===== src/rtl/controle_de_busca.sv =====
// ============================================================================
//  Module      : controle_de_busca
//  Description : Instruction-fetch sequencer. Owns the PC, registers fetched
//                words toward decode over valid/ready, absorbs absolute
//                jumps, takes branch redirects and stops on HALT.
//  Revision    : 1.0 - initial release
// ============================================================================
`default_nettype none

module controle_de_busca #(
  parameter logic [31:0] RESET_PC    = 32'd1,
  parameter int unsigned INIT_CYCLES = 2,
  parameter logic [4:0]  JUMP_OP     = 5'd16,
  parameter logic [4:0]  HALT_OP     = 5'd18
) (
  input  logic        clock,
  input  logic        reset,
  output logic [31:0] endereco,
  input  logic [31:0] instrucao,
  output logic [31:0] instr_out,
  output logic [31:0] pc_out,
  output logic        instr_valid,
  input  logic        instr_ready,
  input  logic        redirect,
  input  logic [31:0] redirect_pc,
  output logic        halted,
  output logic [31:0] fetch_count
);

  localparam int CNT_W = (INIT_CYCLES < 2) ? 1 : $clog2(INIT_CYCLES + 1);
  localparam logic [CNT_W-1:0] INIT_LAST =
    CNT_W'((INIT_CYCLES > 0) ? (INIT_CYCLES - 1) : 0);

  typedef enum logic [1:0] {
    ST_INIT   = 2'd0,
    ST_FETCH  = 2'd1,
    ST_DRAIN  = 2'd2,
    ST_HALTED = 2'd3
  } state_t;

  state_t           state, state_nx;
  logic [31:0]      pc, pc_nx;
  logic [CNT_W-1:0] init_cnt, init_cnt_nx;
  logic [31:0]      instr_out_nx, pc_out_nx, fetch_count_nx;
  logic             instr_valid_nx, halted_nx;

  logic       accept;
  logic       slot_free;
  logic [4:0] opcode;

  assign endereco  = pc;
  assign accept    = instr_valid & instr_ready;
  assign slot_free = ~instr_valid | instr_ready;
  assign opcode    = instrucao[31:27];

  always_ff @(posedge clock) begin
    if (reset) begin
      state       <= ST_INIT;
      pc          <= RESET_PC;
      init_cnt    <= '0;
      instr_out   <= '0;
      pc_out      <= '0;
      instr_valid <= 1'b0;
      halted      <= 1'b0;
      fetch_count <= '0;
    end else begin
      state       <= state_nx;
      pc          <= pc_nx;
      init_cnt    <= init_cnt_nx;
      instr_out   <= instr_out_nx;
      pc_out      <= pc_out_nx;
      instr_valid <= instr_valid_nx;
      halted      <= halted_nx;
      fetch_count <= fetch_count_nx;
    end
  end

  always_comb begin
    state_nx       = state;
    pc_nx          = pc;
    init_cnt_nx    = init_cnt;
    instr_out_nx   = instr_out;
    pc_out_nx      = pc_out;
    instr_valid_nx = instr_valid;
    halted_nx      = halted;
    fetch_count_nx = fetch_count + {31'd0, accept};

    case (state)
      ST_INIT: begin
        if (init_cnt == INIT_LAST) begin
          init_cnt_nx = '0;
          state_nx    = ST_FETCH;
        end else begin
          init_cnt_nx = init_cnt + 1'b1;
        end
      end

      ST_FETCH: begin
        if (slot_free) begin
          if (opcode == JUMP_OP) begin
            // Jump is resolved here and never reaches decode.
            pc_nx          = {5'b0, instrucao[26:0]};
            instr_valid_nx = 1'b0;
          end else if (opcode == HALT_OP) begin
            instr_out_nx   = instrucao;
            pc_out_nx      = pc;
            instr_valid_nx = 1'b1;
            state_nx       = ST_DRAIN;
          end else begin
            instr_out_nx   = instrucao;
            pc_out_nx      = pc;
            instr_valid_nx = 1'b1;
            pc_nx          = pc + 32'd1;
          end
        end
      end

      ST_DRAIN: begin
        if (accept) begin
          instr_valid_nx = 1'b0;
          halted_nx      = 1'b1;
          state_nx       = ST_HALTED;
        end
      end

      ST_HALTED: begin
      end

      default: state_nx = ST_INIT;
    endcase

    // A taken branch wins over anything decided above, including a stall.
    if (redirect && (state == ST_FETCH || state == ST_DRAIN)) begin
      pc_nx          = redirect_pc;
      instr_valid_nx = 1'b0;
      halted_nx      = halted;
      state_nx       = ST_FETCH;
    end
  end

endmodule

`default_nettype wire


===== config.mk =====
export PLATFORM = ihp-sg13g2
export DESIGN_NAME = controle_de_busca
export DESIGN_NICKNAME = d
export VERILOG_FILES = /design/src/rtl/controle_de_busca.sv
export SDC_FILE = /design/constraint.sdc
export NUM_CORES = 1
export LEC_CHECK = 0
export BUFFER_PORTS_ARGS = -buffer_cell sg13g2_buf_2
export CORE_AREA = 18 18 225 187
export DETAILED_ROUTE_END_ITERATION = 16
export DIE_AREA = 0 0 243 205
export SYNTH_ARGS = -nofsm -noshare
export SYNTH_HDL_FRONTEND = slang
export SYNTH_SLANG_ARGS = --single-unit

===== constraint.sdc =====
create_clock -name clock -period 2.8 [get_ports clock]
set_clock_uncertainty 0.1 [all_clocks]
set_input_delay 0.56 -clock clock [delete_from_list [all_inputs] [get_ports clock]]
set_output_delay 0.56 -clock clock [all_outputs]
set_load 0.005 [all_outputs]

==> results of run 1 <==
## placed cells by master, fill, tap and decap left out, types with 2 or more instances in the layout
master,n
or3_1,9
xnor2_1,9
buf_8,33
buf_2,203
and4_1,4
dfrbpq_1,134
a221oi_1,21
or4_1,7
buf_16,16
inv_1,37
and3_1,10
mux2_1,7
nand3b_1,4
nand2_1,156
and2_1,12
nor4_2,2
nand4_1,22
nor2_1,65
or2_1,8
o21ai_1,58
xor2_1,23
nand3_1,44
tiehi,134
a22oi_1,17
a21oi_1,98
buf_1,78
a21oi_2,3
nor3_1,18
nor2b_1,6
nand2b_1,9
a21o_1,5
nor3_2,5
nor4_1,13
## sequential cells by signal (all words and copies together), names as in the netlist
signal       cells
instr_valid      1
pc_out          32
fetch_count     32
state            2
halted           1
endereco        32
instr_out       32
init_cnt         2
## final cells by class
type,instances,share of cell area
Clock buffer,49,0.0848
Multi-Input combinational cell,638,0.343
Tie cell,134,0.0548
Clock inverter,6,0.00184
Inverter,31,0.00951
Sequential cell,134,0.370
Timing Repair Buffer,282,0.137
## kinds of logic after synthesis
logic type	count (synthesis)
xor gates and xnor gates	32
DFF	134
and+or+nand+nor	397
buffers and inverters	109
muxes	7
AOI/OAI and AO/OA	202
other	1
## per-stage QoR
stage | utilization | instances | hold WS (ps)
global placement | 0.472 | 1219 | 158
global route | 0.517 | 1274 | 205
detailed placement | 0.472 | 1219 | 170
finish | 0.517 | 1274 | 174
floorplan | - | 1015 | 147
CTS | 0.517 | 1274 | 177
## worst paths after layout
kind | to | slack, ps | cells past startpoint
worst max-delay path | endereco[26] | 850 | 5
worst min-delay path | init_cnt[1] | 170 | 2
worst max register to register | endereco[26] | 850 | 5
worst min register to register | init_cnt[1] | 170 | 2
## worst max-delay path: stages (launching register included)
cell	delay, ps
dfrbpq_1	270
nand4_1	420
nor4_1	530
nand2_1	230
a221oi_1	160
a21oi_1	110
## layer usage
layer / share of wire / up-vias / global-route usage
Metal1: - / 3799 / -
Metal2: 0.51 / 3232 / 0.224
Metal3: 0.47 / 142 / 0.164
Metal4: 0.025 / 2 / 0.000962
Metal5: 0.00042 / - / 0
## power by group through the flow
stage	sequential [W]	combinational (W)	clock, W
CTS	0.00338	0.00165	0.00244
finish	0.00338	0.00165	0.00241
global route	0.00342	0.00183	0.00254
floorplan	0.00330	0.00101	0
detailed placement	0.00341	0.00164	0
global placement	0.00340	0.00162	0
==> summary.md, run 1 <==
| Metric | Value |
|---|---|
| Status | finished with violations |
| Violated checks | fanout limit |
| Fin crit share | 0.697 |
| Post-synth top area cell | dfrbpq_1 |
| All-Layer GR Usage | 0.0958 |
| CTS Buffer Depth | 3 |
| Filler Cell Count | around 2000 |
| CTS-repair resized insts | 0 |
| Vias in the first global route | 7503 |
| Largest net degree at the start of global routing | 17 |
| Hold buffer count at CTS | 0 |
| Yosys reg bits | 134 |
| CP Capture Type | register |
| DIE HEIGHT | 205 um |
| Nets | 1338 |
| Gpl congestion | 0.520 |
| Top FF cell, synth | dfrbpq_1 |
| Share of layout cells above drive strength 1 | 0.209 |
| Die width | 243 um |
| Warnings, synthesis | 1 |
| Floorplan core area | 34300 um^2 |
| Setup Fix Bufs, Post-CTS | 0 |
| Post-synthesis xor/xnor area fraction | 0.0343 |
| Metal2 wire length | 18.2 mm |
| Most common cell in the netlist | nand2_1 |
| Sw Ratio | 0.266 |
| First-pass GRT wire length | 54.4 mm |
| Syn Area/Cell | 15.4 um^2 |
| Combinational power share | 0.222 |
| Origin of the worst setup path | endereco[10] |
| Tap Cells | 0 |
| Start of the worst register-to-register path | endereco[10] |
| Post-synth top area share | 0.484 |
| Post-Syn Area | 13600 um^2 |
| Seq/Total Area, Yosys | 0.484 |
| Sequential share of power | 0.454 |
| Total grt overflow | 0 |
| FF+latch area | approximately 6600 um^2 |
| WS Path Type | reg2reg |
| Clock-pin slew on the worst setup and hold paths | ~30 ps |
| Post-route ant nets | 0 |
| # setup viols final | 0 |
| Main combinational cell family by area after synthesis | simple AND/OR/NAND/NOR gates |
| Metal4 WL | around 890 um |
| WL/cell | 28.3 um |
| Design Area, Final | 17700 um^2 |
| Final wirelength | around 36 mm |
| Int Power | 0.00546 W |
| CP max FO | 8 |
| Overall power | 0.00745 W |
| H-Tree Depth | 5 |
| Post-synthesis compound-gate area fraction | 0.148 |
| Final Hold Vio Count | 0 |
| Max-fanout violation count | 1 |
| CTS tree | built |
| Clock network fraction of design power | 0.324 |
| Root Buffer | buf_8 |
| CTS Buf Count | 49 |
| Vias/cell | 5.63 |
| Placed cell area | 16200 um^2 |
| Cells after Synth | 882 |
| Via count | a little over 7000 |
| Least-Margin Pin Slew | a little over 500 ps |
| Top cells by area, synth | dfrbpq_1, nand2_1, a21oi_1 |
| Leak pwr | 1120 nW |
| First-pass DRT Iterations | 4 |
| DR WL Metal3 | 16.9 mm |
| Final Max Tran Viols | 0 |
| RSZ-0062 raised after global routing | false |
| Setup WS post-layout | 848 ps |
| Nature of the critical path startpoint | register |
| Multi-input logic area | 6080 um^2 |
| Row count | 44 |
| Clock latency on the worst-skew pair | 370 ps |
| Req. time, crit path | 2940 ps |
| # port buffers | 197 |
| Type of the tightest min-delay check | reg2reg |
| Distinct cells, synth | 36 |
| Initial antenna violation count | 0 |
| Fmax | 512 MHz |
| Relative slew slack | 0.799 |
| Power Density | 420 nW/um^2 |
| DR iter-0 viols | 334 |
| Synthesis-to-finish area growth | 30.9% |
| Multiplexer share of the synthesized area | 0.00937 |
| Die ar. | 49800 um^2 |
| Pre-CTS setup slack | 615 ps |
| Drc violations | 0 |
| Starting Density | 0.395 |
| Switching power | 0.00198 W |
| Simple logic cell fraction of the synthesized area | 0.257 |
| VDD IR max | 11.0 mV |
| Max Cap Viol | 0 |
| Hold path start | init_cnt[1] |
| Worst Path Arrival | 2090 ps |
| Synth cell count leaders | nand2_1, dfrbpq_1, a21oi_1 |
| Antenna fix cells | 0 |
| TritonCTS sink count | approximately 130 |
| Final TNS setup | 0 ps |
| Io pins | ~200 |
| Crit path time final | 1950 ps |
| DPL Wire Length | around 29 mm |
Power figures use the tool's default switching activity.
==> run 2: changes to the inputs <==
clock period = 1.75 ns   (was 2.8 ns; I/O delays follow)
==> summary.md, run 2 (synthesis results as in run 1) <==
| Metric | Value |
|---|---|
| Status | finished with violations |
| Violated checks | fanout limit |
| First-pass DRT Iterations | 4 |
| Switching power | 0.00324 W |
| Slowest cell on crit path | or4_1 |
| Io pins | 198 |
| Largest net degree at the start of global routing | 17 |
| Synthesis-to-finish area growth | 35.2% |
| Via count | between 7000 and 8000 |
| Max-fanout violation count | 1 |
| Hold buffer count at CTS | 0 |
| Die width | 243 um |
| Final TNS setup | 0 ps |
| Fmax | 612 MHz |
| Power Density | 664 nW/um^2 |
| Sw Ratio | 0.267 |
| Filler Cell Count | 2078 |
| Least-Margin Pin Slew | between 200 and 300 ps |
| Fin crit share | 0.934 |
| Clock network fraction of design power | 0.317 |
| Tap Cells | 0 |
| Req. time, crit path | about 1900 ps |
| Crit path time final | 1640 ps |
| CP Capture Type | register |
| Share of layout cells above drive strength 1 | 0.218 |
| Vias in the first global route | 7862 |
| CP Cell Sequence | nand4_1 > or4_1 > nor4_1 > mux2_1 > a21oi_1 |
| Design Area, Final | roughly 18000 um^2 |
| Combinational power share | 0.247 |
| WS Path Type | reg2reg |
| Placed cell area | approximately 17000 um^2 |
| Relative slew slack | 0.882 |
| Final Hold Vio Count | 0 |
| CTS Buffer Depth | 3 |
| CTS Buf Count | slightly below 50 |
| Total grt overflow | 0 |
| Post-route ant nets | 0 |
| WL/cell | between 20 and 30 um |
| Antenna fix cells | 0 |
| DIE HEIGHT | 205 um |
| Clock latency on the worst-skew pair | around 370 ps |
| Layout Cells excl Fill | 1332 |
| Floorplan core area | 34300 um^2 |
| Int Power | 0.00892 W |
| DPL Wire Length | 30.3 mm |
| Overall power | 0.0122 W |
| VDD IR max | 22.8 mV |
| H-Tree Depth | 5 |
| Leak pwr | 1080 nW |
| Worst Path Arrival | 1760 ps |
| Nature of the critical path startpoint | register |
| Gpl congestion | 0.531 |
| Nets | 1396 |
| Die ar. | 49800 um^2 |
| Final Max Tran Viols | 0 |
| Final wirelength | 37.5 mm |
| Placed Cells | 1274 |
| Clock-pin slew on the worst setup and hold paths | 30 ps |
| Most common cell after layout, fill and taps aside | buf_2 |
| All-Layer GR Usage | 0.0982 |
| # setup viols final | 0 |
| CP max FO | 5 |
| CTS tree | built |
| TritonCTS sink count | between 100 and 150 |
| Crit-path max cell delay | 340 ps |
| Row count | 44 |
| Max Cap Viol | 0 |
| Starting Density | 0.395 |
| Vias/cell | between 5 and 6 |
| Initial antenna violation count | 0 |
| Type of the tightest min-delay check | in2reg |
| # port buffers | roughly 200 |
| Commonest non-fill, non-tap cells in the layout | buf_2, nand2_1, tiehi |
| DR iter-0 viols | 373 |
| First-pass GRT wire length | 55.7 mm |
| Root Buffer | buf_8 |
| Sequential share of power | 0.436 |
| Drc violations | 0 |
[run 2: cell types whose count changed in the layout (fill, tap and decap cells not counted), sizes merged]
cell / change
buf: +58
[run 2: area by class of cell]
cell class	count	area, um^2	share of cell area
flip-flops and latches	134	6570	0.358
tie cells	134	973	0.0531
clock inverters	6	32.7	0.00178
inverters	31	169	0.00921
multi-input cells	638	6080	0.332
repair buffers	340	3000	0.164
clock buffers	49	1500	0.0821
[run 2: timing repair]
item                                    in CTS  in global routing
endpoints found under the setup margin       0                  7
gates resized for setup                      0                  4
setup buffers                                0                  3
[run 2: metal layers]
layer / track usage / vias to the layer above / wire length (um)
Metal2: 0.225 / 3425 / 18600
Metal1: - / 3927 / -
Metal4: 0.00219 / 0 / 1170
Metal3: 0.171 / 198 / 17700
Metal5: 0 / - / 0
[run 2: critical path, delay by kind of cell, from the launching register on]
kind | cells | cell delay, ps
AOI/OAI and AO/OA | 1 | 90
DFF | 1 | 220
muxes | 1 | 220
and+or+nand+nor | 3 | 880
[run 2: power groups by stage]
stage                     combinational [W]  clock (W)  sequential [W]
after floorplan                     0.00162          0         0.00528
after global routing                0.00330    0.00405         0.00536
after CTS                           0.00299    0.00390         0.00531
after global placement              0.00295          0         0.00532
final                               0.00300    0.00386         0.00531
after detailed placement            0.00297          0         0.00534
[run 2: final timing paths]
check	start	endpoint	slack (ps)	depth (start not counted)
setup / recovery	endereco[11]	endereco[30]	110	5
hold / removal	instrucao[6]	instr_out[6]	70	3
hold reg to reg	init_cnt[1]	init_cnt[1]	170	2
setup reg to reg	endereco[11]	endereco[30]	110	5
[run 2: stage by stage]
step	util	worst slack [ps]	hold WS (ps)
6_report	0.534	115	67.4
5_1_grt	0.534	-0.917	40.5
4_1_cts	0.533	78.9	41.5
3_5_place_dp	0.488	-57.1	165
3_3_place_gp	0.488	90.4	159
2_1_floorplan	-	206	147
==> run 3: changes to the inputs <==
BUFFER_PORTS_ARGS = -buffer_cell sg13g2_buf_1   (was -buffer_cell sg13g2_buf_2)
==> summary.md, run 3 (synthesis results as in run 1) <==
| Metric | Value |
|---|---|
| Clock latency on the worst-skew pair | 370 ps |
| Setup Fix Bufs, Post-CTS | 0 |
| # setup viols final | 0 |
| Fmax | 609 MHz |
| CTS Buf Count | 49 |
| VDD IR max | around 19 mV |
| H-Tree Depth | 5 |
| CTS Buffer Depth | 3 |
| Combinational power share | 0.234 |
| Starting Density | 0.395 |
| Max-fanout violation count | 1 |
| Filler Cell Count | a little over 2000 |
| Status | finished with violations |
| Die ar. | 49800 um^2 |
| CP Cell Sequence | nand4_1 > buf_1 > or2_1 > nor3_1 > mux2_1 > a221oi_1 |
| Total grt overflow | 0 |
| Int Power | 0.00878 W |
| Largest net degree at the start of global routing | 17 |
| First-pass DRT Iterations | 4 |
| WS Path Type | reg2reg |
| Nets | 1390 |
| Crit path time final | roughly 1600 ps |
| Row count | 44 |
| Die width | around 240 um |
| Hold buffer count at CTS | 0 |
| Tap Cells | 0 |
| Final Hold Vio Count | 0 |
| Floorplan core area | about 34000 um^2 |
| Final Max Tran Viols | 0 |
| Sw Ratio | 0.267 |
| Slowest cell on crit path | nand4_1 |
| CTS tree | built |
| Power Density | 669 nW/um^2 |
| Vias in the first global route | 7717 |
| Drc violations | 0 |
| Crit-path max cell delay | 270 ps |
| Least-Margin Pin Slew | between 300 and 400 ps |
| Design Area, Final | roughly 18000 um^2 |
| Leak pwr | 1110 nW |
| Relative slew slack | 0.872 |
| Via count | 7350 |
| TritonCTS sink count | 134 |
| Most common cell after layout, fill and taps aside | buf_1 |
| Synthesis-to-finish area growth | 32.1% |
| All-Layer GR Usage | 0.0962 |
| Placed cell area | 16400 um^2 |
| Final TNS setup | 0 ps |
| Sequential share of power | 0.445 |
| First-pass GRT wire length | 54.7 mm |
| WL/cell | 27.5 um |
| DR iter-0 viols | 340 |
| Io pins | 198 |
| Commonest non-fill, non-tap cells in the layout | buf_1, nand2_1, dfrbpq_1, tiehi, a21oi_1 |
| Type of the tightest min-delay check | in2reg |
| RSZ-0062 raised after global routing | false |
| Nature of the critical path startpoint | register |
| Hold slack | 69.1 ps |
| Final core utilization | 0.522 |
| Root Buffer | buf_8 |
| Overall power | 0.0120 W |
| CTS-repair resized insts | 0 |
| # port buffers | 197 |
| Gpl congestion | 0.526 |
| Clock network fraction of design power | 0.321 |
| DIE HEIGHT | 205 um |
| Violated checks | fanout limit |
| Antenna fix cells | 0 |
| Clock-pin slew on the worst setup and hold paths | about 30 ps |
| Share of layout cells above drive strength 1 | 0.0716 |
| Worst Path Arrival | 1750 ps |
| Req. time, crit path | 1860 ps |
| Max Cap Viol | 0 |
| Post-route ant nets | 0 |
| Switching power | approximately 0.0032 W |
| Initial antenna violation count | 0 |
| DPL Wire Length | ~30 mm |
| Vias/cell | 5.54 |
| CP Capture Type | register |
| CP max FO | 5 |
| Final wirelength | 36.5 mm |
| Fin crit share | 0.939 |
[run 3: cell types whose count changed in the layout (fill, tap and decap cells not counted), sizes merged]
cell	previous run	this run
buf	389	383
[run 3: final timing paths]
| path | from | endpoint | slack, ps | cells past startpoint |
|---|---|---|---|---|
| worst min-delay path | instrucao[29] | instr_out[29] | 70 | 3 |
| worst min register to register | init_cnt[1] | init_cnt[1] | 170 | 2 |
| worst max-delay path | endereco[11] | endereco[18] | 110 | 6 |
| worst max register to register | endereco[11] | endereco[18] | 110 | 6 |
[run 3: worst max-delay path: cells and delay by family, from the launching register on]
kind | cells | cell delay, ps
AND/OR/NAND/NOR | 3 | 630
flip-flops | 1 | 220
multiplexers | 1 | 200
buffers and inverters | 1 | 170
AO/OA/AOI/OAI | 1 | 170
[run 3: final cells by class]
cell class / count / area [um^2] / share of cell area
clock buffers: 49 / 1500 / 0.0840
clock inverters: 6 / 32.7 / 0.00182
inverters: 31 / 169 / 0.00942
multi-input cells: 638 / 6080 / 0.339
flip-flops and latches: 134 / 6560 / 0.367
tie cells: 134 / 973 / 0.0543
repair buffers: 334 / 2590 / 0.144
[run 3: stage by stage]
| stage | setup slack, ps | cells |
|---|---|---|
| after floorplan | 206 | 1015 |
| after global placement | 61.1 | 1271 |
| after detailed placement | 35.5 | 1271 |
| after CTS | 122 | 1326 |
| after global routing | 0.840 | 1326 |
| final | 108 | 1326 |
[run 3: routing by layer]
layer   wire length [um]  GRT usage  vias to the layer above
Metal5                51   0.000211                        -
Metal4               729   0.000350                        4
Metal3             17300      0.167                      139
Metal2             18400      0.222                     3296
Metal1                 -          -                     3911
[run 3: power by group through the flow]
stage | registers (W) | clock network, W | logic, W
detailed placement | 0.00537 | 0 | 0.00279
global placement | 0.00535 | 0 | 0.00277
floorplan | 0.00528 | 0 | 0.00162
finish | 0.00533 | 0.00385 | 0.00281
global route | 0.00538 | 0.00404 | 0.00310
CTS | 0.00533 | 0.00389 | 0.00281
